[src/rtl/dsp_mac_sequencer.sv]
// dsp_mac_sequencer
// Streams signed 18x18 operand pairs into one DSP48A1 slice set up as a
// multiply-accumulator and returns one 48-bit dot product per vector.
// The slice has A1REG=B1REG=OPMODEREG=PREG=1, so P reflects a presented beat
// LAT cycles later.
//
// Ports
//   CLK, RST                  clock, asynchronous active-high reset
//   s_valid/s_ready           operand stream handshake
//   s_a, s_b                  signed operands
//   s_last                    marks the final pair of a vector
//   m_valid/m_ready           result handshake
//   m_result, m_count         accumulated sum, number of beats in the vector
//   m_trunc                   vector was closed at MAX_LEN without s_last
//   dsp_A, dsp_B, dsp_OPMODE  slice operand and opcode inputs
//   dsp_RST                   slice synchronous resets
//   dsp_P                     slice accumulator output
module dsp_mac_sequencer #(
    parameter int LAT     = 2,
    parameter int MAX_LEN = 4096,
    parameter int CNT_W   = 13
) (
    input  logic             CLK,
    input  logic             RST,
    input  logic             s_valid,
    output logic             s_ready,
    input  logic [17:0]      s_a,
    input  logic [17:0]      s_b,
    input  logic             s_last,
    output logic             m_valid,
    input  logic             m_ready,
    output logic [47:0]      m_result,
    output logic [CNT_W-1:0] m_count,
    output logic             m_trunc,
    output logic [17:0]      dsp_A,
    output logic [17:0]      dsp_B,
    output logic [7:0]       dsp_OPMODE,
    output logic             dsp_RST,
    input  logic [47:0]      dsp_P
);

    localparam int FW = $clog2(LAT + 2);

    typedef enum logic [2:0] {FLUSH, IDLE, ACCUM, DRAIN, HOLD} state_t;

    typedef struct packed {
        logic [47:0]      result;
        logic [CNT_W-1:0] count;
        logic             trunc;
    } res_t;

    state_t           state, state_nxt;
    res_t             res_q;
    logic [CNT_W-1:0] cnt, cnt_inc;
    logic [FW-1:0]    flush_cnt;
    logic             trunc_q;
    logic             accept, at_max, close_vec;
    // vld_pipe[0] marks the closing beat; vld_pipe[LAT] is the cycle in which
    // P holds the complete sum for that vector.
    logic [LAT:0]     vld_pipe;
    logic [LAT:1]     vld_q;

    assign accept    = s_valid & s_ready;
    assign cnt_inc   = cnt + CNT_W'(1);
    assign at_max    = (cnt_inc == CNT_W'(MAX_LEN));
    assign close_vec = accept & (s_last | at_max);
    assign vld_pipe  = {vld_q, close_vec};

    // state register
    always_ff @(posedge CLK or posedge RST) begin
        if (RST) state <= FLUSH;
        else     state <= state_nxt;
    end

    // next-state logic
    always_comb begin
        state_nxt = state;
        case (state)
            FLUSH: if (flush_cnt == FW'(LAT)) state_nxt = IDLE;
            IDLE:  if (accept) state_nxt = close_vec ? DRAIN : ACCUM;
            ACCUM: if (close_vec) state_nxt = DRAIN;
            DRAIN: if (vld_pipe[LAT]) state_nxt = HOLD;
            HOLD:  if (m_ready) state_nxt = IDLE;
            default: state_nxt = FLUSH;
        endcase
    end

    // outputs
    always_comb begin
        s_ready    = 1'b0;
        m_valid    = 1'b0;
        dsp_RST    = 1'b0;
        dsp_OPMODE = 8'h00;
        dsp_A      = accept ? s_a : 18'd0;
        dsp_B      = accept ? s_b : 18'd0;
        case (state)
            FLUSH: dsp_RST = 1'b1;
            IDLE: begin
                s_ready    = 1'b1;
                dsp_OPMODE = accept ? 8'h01 : 8'h00;
            end
            ACCUM: begin
                s_ready    = 1'b1;
                dsp_OPMODE = accept ? 8'h09 : 8'h08;
            end
            DRAIN: dsp_OPMODE = 8'h08;
            HOLD: begin
                m_valid    = 1'b1;
                dsp_OPMODE = 8'h08;
            end
            default: ;
        endcase
    end

    // beat counter, flush timer, latency pipe and result register
    always_ff @(posedge CLK or posedge RST) begin
        if (RST) begin
            cnt       <= '0;
            trunc_q   <= 1'b0;
            flush_cnt <= '0;
            vld_q     <= '0;
            res_q     <= '0;
        end else begin
            flush_cnt <= (state == FLUSH) ? flush_cnt + FW'(1) : '0;
            vld_q     <= vld_pipe[LAT-1:0];
            if (accept) begin
                cnt <= cnt_inc;
                // s_last on the MAX_LEN-th beat is a normal close
                if (close_vec) trunc_q <= at_max & ~s_last;
            end
            if (state == HOLD && m_ready) cnt <= '0;
            if (vld_pipe[LAT])
                res_q <= '{result: dsp_P, count: cnt, trunc: trunc_q};
        end
    end

    assign m_result = res_q.result;
    assign m_count  = res_q.count;
    assign m_trunc  = res_q.trunc;

endmodule

[config.mk]
export PLATFORM = asap7
export DESIGN_NAME = dsp_mac_sequencer
export DESIGN_NICKNAME = d
export VERILOG_FILES = /design/src/rtl/dsp_mac_sequencer.sv
export SDC_FILE = /design/constraint.sdc
export NUM_CORES = 1
export LEC_CHECK = 0
export BUFFER_PORTS_ARGS = -buffer_cell BUFx2_ASAP7_75t_R
export CAP_MARGIN = 20
export CORE_MARGIN = 1.5
export CORE_UTILIZATION = 50
export CORNER = TC
export CTS_CLUSTER_SIZE = 12
export DETAILED_ROUTE_END_ITERATION = 8
export PLACE_DENSITY = 0.81
export SKIP_CTS_REPAIR_TIMING = 1
export SYNTH_ARGS = -nofsm -noshare
export SYNTH_HDL_FRONTEND = slang
export SYNTH_SLANG_ARGS = --single-unit
[constraint.sdc]
# times in ps, capacitances in fF
create_clock -name CLK -period 340 [get_ports CLK]
set_clock_uncertainty 5 [all_clocks]
set_input_delay 51 -clock CLK [delete_from_list [all_inputs] [get_ports CLK]]
set_output_delay 51 -clock CLK [all_outputs]
set_load 5 [all_outputs]
==> Word level (Yosys, flattened, before mapping) <==
Cells that the tools add are included.
{ "word_totals": {"ff_bits": 83, "memories": 0, "rom_bits": 0, "ram_bits": 0, "elab_cells": 51, "latchBits": 0, "out_inout_bits": 109} }
{ "classes": {"mul": 0, "shift": 0, "bitwise": 5, "n_reduce_logical": 7, "n_eq_ne": 11, "add_sub_neg": 2, "magnitude_cmp": 0, "n_div": 0, "n_mux": 18} }
{ "op_table": {"columns": ["op", "count"], "rows": [
  ["$mux W18", 2],
  ["$mux W13", 2],
  ["$mux W3", 5],
  ["$pmux W3 S5", 1],
  ["$add A13 B1 Y13 const B", 1],
  ["$eq A13 B13 Y1 const B", 1],
  ["$pmux W4 S3", 1],
  ["$ne A2 B2 Y1 const B", 5],
  ["$eq A3 B2 Y1 const B", 2],
  ["$mux W1", 6],
  ["$reduce_and A5 Y1", 1],
  ["$reduce_or A2 Y1", 2],
  ["$and A1 B1 Y1", 3],
  ["$eq A3 B1 Y1 const B", 1],
  ["$eq A3 B3 Y1 const B", 1],
  ["$logic_not A3 Y1", 1],
  ["$add A2 B1 Y2 const B", 1],
  ["$eq A2 B2 Y1 const B", 1],
  ["$mux W2", 1],
  ["$reduce_and A2 Y1", 1],
  ["$reduce_bool A2 Y1", 1],
  ["$logic_and A1 B1 Y1", 1],
  ["$not A1 Y1", 1],
  ["$or A1 B1 Y1", 1]
]} }

==> Depth between registers and ports, before layout <==
Gate-level depths: netlist of the first run.
{ "depth": {"depth_word": 8, "depth_mapped": 6} }

==> Worst setup path before layout of the first run <==
Ideal clock, no wire load.
{ "synth_timing": {"path_type": "register -> output", "start": "register state[1]", "end": "output port dsp_A[10]", "path_slack_ps": 42.0, "required_time_ps": 284.0, "path_stages_with_launch": 7, "arrival_time_ps": 242.0, "path_buffers": 3, "path_cell_list": "DFFASRHQNx1 > BUFx6f > XOR2x1 > AND3x1 > BUFx2 > BUFx2 > AND2x2"} }
{ "synth_via": {"elab_chain_cells": 5, "word_cells_on_any_way": 6, "cone_classes": "eq/ne: 2; mux: 2; bitwise: 1; reduce/logical: 1"} }
{ "synth_rtl": {"columns": ["item", "line", "source"], "rows": [
  ["start, declared", "52", "state_t state, state_nxt;"],
  ["start signal, assigned", "72", "else state <= state_nxt;"],
  ["$eq A3 B2 Y1 / $eq A3 B1 Y1 (equally long branches)", "96", "case (state)"],
  ["$reduce_or A2 Y1 (no source line) *", null, null],
  ["$mux W1 *", "96", null],
  ["$and A1 B1 Y1 *", "63", "assign accept = s_valid & s_ready;"],
  ["$mux W18 *", "94", "dsp_A = accept ? s_a : 18'd0;"],
  ["end, declared", "35", "output logic [17:0] dsp_A,"]
]} }
Every way passes the cells marked *; elsewhere a longest branch is shown, timed or not.

==> Worst setup path in the final report of the first run <==
{ "layout_timing": {"start": "register state[0]", "end": "output port dsp_A[6]"} }
The elaborated chain is that of the path after synthesis.

==> metrics.md, run 1 <==
| Metric | Value |
|---|---|
| Setup violations, final | `0` |
| Peak VDD IR | `0.0114 V` |
| Fin Setup TNS | `0 ps` |
| Final HPWL from detailed placement | `1150 um` |
| Grt M4 use | `4.07%` |
| Share of layout cells above drive strength 1 | `53.2%` |
| Startpoint class of the critical path | `register` |
| Worst hold slack | `10.7 ps` |
| Final slew viol count | `0` |
| Die Wd | `14.0 um` |
| Syn. warnings | `1` |
| Cell Area, Synth | `60.9 um^2` |
| Hold Vio Cnt, Final | `0` |
| Antenna Violating Nets Remaining | `0` |
| CTS Sinks | `83` |
| Area Overhead vs Synth | `41.0%` |
| Seq pwr share | `29.0%` |
| Outcome | `finished, final reports clean` |
| Synth Area per Inst | `0.139 um^2` |
| Post-synth cell types | `36` |
| Area leader, netlist | `DFFASRHQNx1` |
| CTS tree | `done` |
| Register-to-register setup slack | `44 ps` |
| Synth async-reset ratio | `100%` |
| Most frequent cells after synthesis | `AND2x2, INVx1, DFFASRHQNx1` |
| Most common cell in the synthesized netlist | `AND2x2` |
| DRC viols | `0` |
| Initial core utilization | `51.2%` |
| Leak Pwr | `61.8 nW` |
| Drt total wl | `1510 um` |
| Combinational Power Share | `61.3%` |
| Residual overflow from global routing | `0` |
| DR WL/cell | `1.78 um` |
| Slew at the pin with the worst max-slew slack | `157 ps` |
| Most Crowded Layer GR | `M2` |
| Max Cap Viol | `0` |
| Vias in the first global route | `4474` |
| H-tree Lvls | `3` |
| WS Path Type | `register to output port` |
| Power Density | `20800 nW/um^2` |
| Slowest cell on the critical path | `DFFASRHQNx1` |
| CP Capture Type | `output port` |
| Top_reg_cell synth | `DFFASRHQNx1` |
| Largest net degree at the start of global routing | `75` |
| Sequential fraction of the synthesis area | `51.7%` |
| Period utilization | `97.6%` |
| Clk buf depth | `2` |
| Top Ports | `198` |
| Area of the die | `197 um^2` |
| Clock share of power | `9.6%` |
| Grt M3 use | `16.1%` |
| Total GRT Usage | `8.56%` |
| Std-Cell Rows | `40` |
| Die Ht | `14.0 um` |
| RSZ-0062 raised after global routing | `true` |
| Via density per instance | `5.93` |
| Synth top area share | `51.7%` |
| Worst hold path type | `input pin to asynchronous set/reset pin` |
| Sw frac | `43.5%` |
| Ant diodes | `0` |
| Crit path time final | `332 ps` |
| Worst-path clk slew | `26 ps` |
| DRT iter0 DRCs | `121` |
| Fmax | `3010 MHz` |
| PortBufs | `191` |
| Synth top area cells | `DFFASRHQNx1, AND2x2, AO21x1` |
| Grt M2 use | `18.7%` |
| Core footprint | `119 um^2` |
| Psw | `0.775 mW` |
| First-pass GRT wire length | `2220 um` |
| Max_slew headroom | `51.0%` |
| Vias | `5024` |
| Worst-path fanout max | `15` |
| Num CTS Buffers | `9` |
| Worst path max stage delay | `70 ps` |
| Nets@finish | `851` |
| Clock Tree Root | `BUFx4` |
| Drt first pass iters | `4` |
| Critical Path RT | `284 ps` |
| Clk Latency, worst-skew pair | `63 ps` |
| Internal Pwr Total | `1.01 mW` |
| Cells after Synth | `437` |
| Critical-path cell list | `XOR2x1, AND3x4, BUFx6f, AND2x2, BUFx2` |
| Yosys reg bits | `83` |
| CP Data Arrival Time | `276 ps` |
| Gp weighted congestion | `0.558` |
[path summary, 6_finish.rpt]
| path | cells past startpoint | to | from |
|---|---|---|---|
| setup / recovery | 5 | dsp_A[6] | state[0] |
| hold / removal | 2 | m_result[13] | RST |
| setup reg to reg | 7 | cnt[5] | state[0] |
| hold reg to reg | 1 | vld_q[2] | vld_q[1] |
| max in group asynchronous | 3 | m_result[6] | RST |
| min in group CLK | 3 | m_result[44] | dsp_P[44] |
[worst max-delay path, delay by kind of cell (launching register included)]
family | cells | cell delay [ps]
xor+xnor | 1 | 34
buf+inv | 2 | 51
flops | 1 | 70
simple gates | 2 | 56
[layer usage]
layer	vias to the layer above	wire length (um)
M1	1898	-
M2	2611	527
M3	403	691
M4	112	189
M5	0	102
M6	0	0
M7	-	0
[layout make-up]
cell class              instances  area, um^2
fillers                       591        33.1
flip-flops and latches         83        31.5
multi-input cells             235        23.4
repair buffers                257        19.4
tie cells                      89        3.89
inverters                      87        3.83
well taps                      80        2.33
clock buffers                  11        1.20
clock inverters                 5       0.437
[power groups by stage]
stage,sequential [mW],combinational (mW),clock [mW]
finish,0.518,1.09,0.171
CTS,0.518,1.05,0.174
global placement,0.525,1.03,0
detailed placement,0.528,1.04,0
floorplan,0.518,0.814,0
global route,0.525,1.14,0.182
[per-stage QoR]
stage | util [%] | cell area, um^2 | instances | worst slack [ps] | total power, mW
global placement | 66.9 | 79.7 | 775 | 56.5 | 1.56
global route | 72.2 | 85.9 | 847 | -0.0453 | 1.84
floorplan | - | 64.7 | 524 | 42.0 | 1.33
CTS | 68.3 | 81.3 | 791 | -22.9 | 1.74
finish | 72.2 | 85.9 | 847 | 8.30 | 1.78
detailed placement | 66.9 | 79.7 | 775 | 49.7 | 1.57
[flip-flops by register name, indices dropped and copies added, names as in the netlist]
name / cells
cnt: 13
m_result: 48
flush_cnt: 2
state: 3
m_count: 13
vld_q: 2
trunc_q: 1
m_trunc: 1
[layout by cell type, fill, tap and decap left out, types with 2 or more instances in the layout]
master / n
AND2x2: 90
BUFx4: 9
AND4x1: 2
NOR2x1: 4
BUFx3: 16
DFFASRHQNx1: 83
BUFx6f: 3
AOI221x1: 2
OR4x2: 2
INVx3: 2
INVx1: 85
OR2x2: 4
TIEHIx1: 83
BUFx2: 237
NAND2x1: 16
OA31x2: 2
OR4x1: 5
AO31x2: 4
TIELOx1: 6
NOR3x1: 2
OR3x1: 4
AO21x1: 51
INVx5: 2
OA21x2: 21
BUFx10: 2
INVx2: 2
AND3x1: 8
[cells by family after synthesis]
logic type             Yosys count  share of synthesized area (%)
AO/OA/AOI/OAI                   86                           15.1
XOR/XNOR                         4                           1.10
buffers and inverters          117                           10.2
flip-flops                      83                           51.7
other                            2                          0.144
AND/OR/NAND/NOR                145                           21.8
Note: power is estimated with default switching activity, not from simulation.
==> run 2, diff against run 1 <==
- CELL_PAD_IN_SITES_DETAIL_PLACEMENT: unset -> 1
- CELL_PAD_IN_SITES_GLOBAL_PLACEMENT: unset -> 2
- CORE_UTILIZATION: 50 -> 30
- PLACE_DENSITY: 0.81 -> 0.8
- SETUP_SLACK_MARGIN: unset -> 15.0
==> run 2 against run 1 <==
Compared with the run above: the flow now finishes with violations (negative setup slack); worst hold slack better by 3.0 ps; first-iteration DRC count is 49% lower; largest cell class unchanged; global-route usage is 1.9 points lower; via count is 0.26% lower; die area is 51% higher.
==> metrics.md, run 2 (synthesis gave the netlist of run 1 again) <==
| Metric | Value |
|---|---|
| Outcome | `finished with violations` |
| Violated checks | `negative setup slack` |
| Worst path buffer plus inverter count | `2 (unchanged)` |
| Setup violations, final | `36 (+36)` |
| Setup WS pre-CTS | `34.4 ps (-15.3 ps)` |
| Hold Vio Cnt, Final | `0 (unchanged)` |
| FF-to-FF path depth | `5 (-2)` |
| Critical path depth in cells | `5 (unchanged)` |
| Clock Tree Root | `BUFx4` |
| Grt M4 use | `3.95% (-0.12 points)` |
| Grt M3 use | `11.8% (-4.3 points)` |
| WL M4 | `227 um (+20%)` |
| Worst-path clk slew | `26 ps (about the same)` |
| Wire length on M2 | `677 um (+28%)` |
| Most common cell after layout, fill and taps aside | `BUFx2` |
| DRC viols | `0 (unchanged)` |
| Top Ports | `198 (unchanged)` |
| First-pass GRT wire length | `2570 um (+16%)` |
| PortBufs | `191 (unchanged)` |
| Power Density | `20800 nW/um^2 (+0.13%)` |
| Initial core utilization | `30.5% (-21 points)` |
| CP Capture Type | `output port` |
| Worst path max stage delay | `84 ps (+14 ps)` |
| Final core occ | `44.6% (-28 points)` |
| Fin Setup TNS | `-415 ps (-415 ps)` |
| Total GRT Usage | `6.68% (-1.9 points)` |
| Gp weighted congestion | `0.573 (+2.7%)` |
| Die Wd | `17.2 um (+23%)` |
| Peak VDD IR | `0.00326 V (-71%)` |
| Grt M2 use | `14.8% (-3.9 points)` |
| Area of the die | `298 um^2 (+51%)` |
| Std-Cell Rows | `52 (+30%)` |
| Share of layout cells above drive strength 1 | `53.1% (-0.12 points)` |
| Critical-path cell list | `XOR2x1, AND3x4, BUFx12f, AND2x2, BUFx4f` |
| WS Path Type | `register to output port` |
| Most Crowded Layer GR | `M2` |
| Clk Latency, worst-skew pair | `64 ps (+2 ps)` |
| Final slew viol count | `0 (unchanged)` |
| Leak Pwr | `67.7 nW (+9.5%)` |
| Cell family with most CP delay | `flip-flops` |
| Drt first pass iters | `4 (unchanged)` |
| Crit path time final | `355 ps (+23.5 ps)` |
| Startpoint class of the critical path | `register` |
| RSZ-0062 raised after global routing | `true` |
| Fin cells | `869 (+2.6%)` |
| Max Cap Viol | `0 (unchanged)` |
| Vias in the first global route | `4696 (+5.0%)` |
| Largest net degree at the start of global routing | `75 (unchanged)` |
| Via density per instance | `5.77 (-2.8%)` |
| Final HPWL from detailed placement | `1280 um (+12%)` |
| Vias | `5011 (-0.26%)` |
| H-tree Lvls | `3 (unchanged)` |
| Max_slew headroom | `54.2% (+3.2 points)` |
| CTS tree | `done` |
| Die Ht | `17.2 um (+23%)` |
| Ant diodes | `0 (unchanged)` |
| Slowest cell on the critical path | `DFFASRHQNx1` |
| Slack of the critical path | `-15.2 ps (-23.5 ps)` |
| Placed Cells incl. Taps | `795 (+2.6%)` |
| Slew at the pin with the worst max-slew slack | `147 ps (-10.2 ps)` |
| CTS Sinks | `83 (unchanged)` |
| Register-to-register setup slack | `28 ps (-16 ps)` |
| Antenna Violating Nets Remaining | `0 (unchanged)` |
| Routed wl M3 | `764 um (+11%)` |
| Critical Path RT | `284 ps (about the same)` |
| DRT iter0 DRCs | `62 (-49%)` |
| Core footprint | `199 um^2 (+68%)` |
| Period utilization | `104% (+6.9 points)` |
| Residual overflow from global routing | `0 (unchanged)` |
| Worst hold path type | `input pin to asynchronous set/reset pin` |
| Clk buf depth | `2 (unchanged)` |
| DR WL/cell | `2.02 um (+13%)` |
| CP Data Arrival Time | `299 ps (+23 ps)` |
| Most frequent cells in the layout | `BUFx2, AND2x2, INVx1` |
| Drt total wl | `1760 um (+16%)` |
| Nets@finish | `849 (-0.24%)` |
| Num CTS Buffers | `9 (unchanged)` |
| Area Overhead vs Synth | `45.9%` |
| Worst-path fanout max | `20 (+5)` |
| Fmax | `2820 MHz (-6.6%)` |
| Max reg flops | `48 (unchanged)` |
==> run 2: changes by cell type in the layout (fill, tap and decap cells not counted) <==
| cell | previous run | this run |
|---|---|---|
| AND2x4 | 0 | 2 |
| BUFx12f | 0 | 2 |
| AND2x2 | 90 | 88 |
| BUFx10 | 2 | 1 |
| BUFx6f | 3 | 20 |
| INVx5 | 2 | 1 |
| INVx4 | 1 | 0 |
| BUFx4f | 1 | 19 |
| BUFx3 | 16 | 12 |
| BUFx8 | 0 | 1 |
| BUFx2 | 237 | 204 |
==> run 2: path summary, 6_finish.rpt <==
| path | from | to |
|---|---|---|
| min in group CLK | dsp_P[25] | m_result[25] |
| setup reg to reg | state[1] | cnt[7] |
| hold reg to reg | vld_q[1] | vld_q[2] |
| hold / removal | RST | m_result[37] |
| max in group asynchronous | RST | m_result[25] |
| setup / recovery | state[1] | dsp_A[7] |
==> run 2: through the flow <==
stage / power, mW / area (um^2) / hold slack, ps
6_report: 1.85 / 88.9 / 13.7
4_1_cts: 1.75 / 81.7 / -5.43
3_3_place_gp: 1.56 / 80.0 / 42.4
5_1_grt: 1.92 / 88.9 / 8.87
2_1_floorplan: 1.33 / 64.7 / 41.6
3_5_place_dp: 1.57 / 80.0 / 43.1
==> run 2: cell type report <==
| type | count | area [um^2] |
|---|---|---|
| clock buffer | 13 | 1.44 |
| timing repair buffer | 255 | 21.4 |
| clock inverter | 3 | 0.248 |
| sequential | 83 | 31.5 |
| tie | 89 | 3.89 |
| inverter | 87 | 3.83 |
| fill | 1365 | 111 |
| tap | 104 | 3.03 |
| multi-input combinational | 235 | 23.5 |
==> run 2: power breakdown <==
group | total [mW] | internal, mW | switching, mW
Combinational | 1.14 | 0.522 | 0.623
Clock | 0.181 | 0.0797 | 0.101
Sequential | 0.521 | 0.457 | 0.0643
Total | 1.85 | 1.06 | 0.788
==> run 2: tightest hold or removal path: stages <==
cell and delay [ps]:
BUFx2 15, BUFx2 18, INVx2 36
==> run 2: metal layers <==
metal,vias up,part of all wire [%]
M2,2698,39
M5,0,5.0
M3,325,44
M4,93,13
M6,0,0
M7,-,0
M1,1895,-
==> run 3, diff against run 2 <==
- CORE_ASPECT_RATIO: unset -> 0.75
- SETUP_SLACK_MARGIN: 15.0 -> unset
==> run 3 against run 2 <==
Compared with the run above: the run now ends clean; non-clock buffer count unchanged; cell count down 1.6%; core utilization down 0.079 points; largest cell class unchanged; largest power group unchanged; highest routed layer unchanged.
==> metrics.md, run 3 (synthesis gave the netlist of run 1 again) <==
| Metric | Value |
|---|---|
| Outcome | `finished, final reports clean` |
| Max reg flops | `48 (unchanged)` |
| RSZ-0062 raised after global routing | `true` |
| Final core occ | `44.5% (-0.079 points)` |
| Worst path buffer plus inverter count | `2 (unchanged)` |
| Max Cap Viol | `0 (unchanged)` |
| Clk Latency, worst-skew pair | `64 ps (about the same)` |
| Fmax | `2970 MHz (+5.6%)` |
| Slowest cell on the critical path | `DFFASRHQNx1` |
| R2R Path End | `cnt[5]` |
| Leak Pwr | `69.6 nW (+2.8%)` |
| Clock Tree Root | `BUFx4` |
| Share of layout cells above drive strength 1 | `52.9% (-0.13 points)` |
| Most common cell after layout, fill and taps aside | `BUFx2` |
| Std-Cell Rows | `45 (-13%)` |
| Gp weighted congestion | `0.572 (-0.17%)` |
| Nets@finish | `849 (unchanged)` |
| Worst-path fanout max | `15 (-25%)` |
| Worst hold path type | `input pin to asynchronous set/reset pin` |
| Crit path time final | `336 ps (-18.7 ps)` |
| Internal Pwr Total | `1.04 mW (-1.6%)` |
| First-pass GRT wire length | `2560 um (-0.62%)` |
| DR WL/cell | `2.06 um (+2.1%)` |
| Sw frac | `43.2% (+0.49 points)` |
| Total GRT Usage | `6.74% (+0.051 points)` |
| Clock share of power | `8.9% (-0.9 points)` |
| Ant diodes | `0 (unchanged)` |
| FF-to-FF path depth | `6 (+1)` |
| Drt first pass iters | `3 (-1)` |
| Fin cells | `855 (-1.6%)` |
| Die Ht | `15.3 um (-11%)` |
| CP Capture Type | `output port` |
| Total power | `1.83 mW (-0.75%)` |
| Cell family with most CP delay | `flip-flops` |
| Worst path max stage delay | `70 ps (-14 ps)` |
| H-tree Lvls | `3 (unchanged)` |
| Slack of the critical path | `3.55 ps (+18.7 ps)` |
| Vias | `4987 (-0.48%)` |
| Antenna Violating Nets Remaining | `0 (unchanged)` |
| Area of the die | `298 um^2 (+0.31%)` |
| Combinational Power Share | `62.9% (+0.9 points)` |
| Top Ports | `198 (unchanged)` |
| Peak VDD IR | `0.00756 V (+130%)` |
| Worst Setup SP | `state[0]` |
| Period utilization | `99.0% (-5.5 points)` |
| Worst-path clk slew | `27 ps (about the same)` |
| Slew at the pin with the worst max-slew slack | `146 ps (-0.905 ps)` |
| Psw | `0.791 mW (+0.38%)` |
| FF-to-FF Start | `state[1]` |
| Startpoint class of the critical path | `register` |
| DRT iter0 DRCs | `125 (+100%)` |
| DRC viols | `0 (unchanged)` |
| Drt total wl | `1760 um (+0.46%)` |
| Final HPWL from detailed placement | `1310 um (+2.6%)` |
| Power Density | `20700 nW/um^2 (-0.60%)` |
| WS Path Type | `register to output port` |
| Largest net degree at the start of global routing | `75 (unchanged)` |
| Most frequent cells in the layout | `BUFx2, AND2x2, INVx1` |
| Clk buf depth | `2 (unchanged)` |
| CTS tree | `done` |
| Initial core utilization | `30.5% (about the same)` |
| Setup violations, final | `0 (-100%)` |
| Filler Cell Count | `1358 (-0.51%)` |
| Max_slew headroom | `54.5% (+0.28 points)` |
| Critical path depth in cells | `5 (unchanged)` |
| Area occupied by multi-input gates | `23.4 um^2 (-0.50%)` |
| Die Wd | `19.5 um (+13%)` |
| Final slew viol count | `0 (unchanged)` |
| Core footprint | `199 um^2 (about the same)` |
| Num CTS Buffers | `9 (unchanged)` |
| Via density per instance | `5.83 (+1.2%)` |
| Area Overhead vs Synth | `45.6%` |
| Register Area | `31.5 um^2 (unchanged)` |
| Vias in the first global route | `4610 (-1.8%)` |
| Hold Vio Cnt, Final | `0 (unchanged)` |
| CP Data Arrival Time | `280 ps (-19 ps)` |
| Area after DPL | `80.0 um^2 (about the same)` |
| Residual overflow from global routing | `0 (unchanged)` |
| Placed Cells incl. Taps | `786 (-1.1%)` |
| Design area | `88.7 um^2 (-0.15%)` |
| Seq pwr share | `28.3% (about the same)` |
| Critical-path cell list | `XOR2x1, AND3x4, BUFx12f, AND2x2, BUFx6f` |
| PortBufs | `191 (unchanged)` |
| CP endpoint | `dsp_A[14]` |
| Register-to-register setup slack | `62 ps (+33 ps)` |
| Critical Path RT | `284 ps (about the same)` |
| CTS Sinks | `83 (unchanged)` |
| Setup WS pre-CTS | `47.3 ps (+12.9 ps)` |
run 3: cell count changes in the layout (fill, tap and decap cells not counted):
cell	before	now
AND2x4	2	1
INVx6	0	1
BUFx6f	20	38
BUFx3	12	11
NOR2x2	1	0
AND2x2	88	89
INVx3	2	4
INVx5	1	0
INVx4	0	1
NOR2x1	4	5
BUFx8	1	0
BUFx4f	19	0
run 3: how the worst min path moves through the flow:
stage / cells past startpoint / end / from
after floorplan: 1 / vld_q[2] / vld_q[1]
after global placement: 1 / vld_q[2] / vld_q[1]
after detailed placement: 1 / vld_q[2] / vld_q[1]
after CTS: 2 / m_result[13] / dsp_P[13]
after global routing: 2 / m_result[30] / RST
final: 2 / m_result[26] / RST
run 3: area by class of cell:
cell class	instances	share of cell area, %
Sequential cell	83	35.5
Multi-Input combinational cell	235	26.4
Timing Repair Buffer	255	24.8
Tie cell	89	4.39
Inverter	87	4.32
Tap cell	90	2.96
Clock buffer	10	1.12
Clock inverter	6	0.559
run 3: power by group through the flow:
| stage | Combinational [mW] | Sequential (mW) | Clock, mW |
|---|---|---|---|
| finish | 1.15 | 0.518 | 0.163 |
| global route | 1.20 | 0.525 | 0.177 |
| CTS | 1.06 | 0.519 | 0.169 |
| detailed placement | 1.05 | 0.528 | 0 |
| global placement | 1.04 | 0.526 | 0 |
| floorplan | 0.814 | 0.518 | 0 |
run 3: per-stage QoR:
step | hold WS [ps] | setup TNS, ps
3_5_place_dp | 42.7 | 0
2_1_floorplan | 41.6 | 0
4_1_cts | -6.18 | -725
3_3_place_gp | 42.0 | 0
6_report | 7.03 | 0
5_1_grt | 4.91 | -150
run 3: worst register-to-register path: stages, from the launching register on:
cell and delay, ps:
DFFASRHQNx1 70, BUFx3 33, XNOR2x1 25, OR4x1 46, BUFx3 31, OR4x2 46
AND3x1 18
run 3: layer usage:
metal	GRT usage (%)	up-vias	wire length (um)
M7	0	-	0
M4	4.51	82	259
M6	0	0	0
M5	1.69	0	80
M2	15.8	2674	708
M1	-	1894	-
M3	11.2	337	715
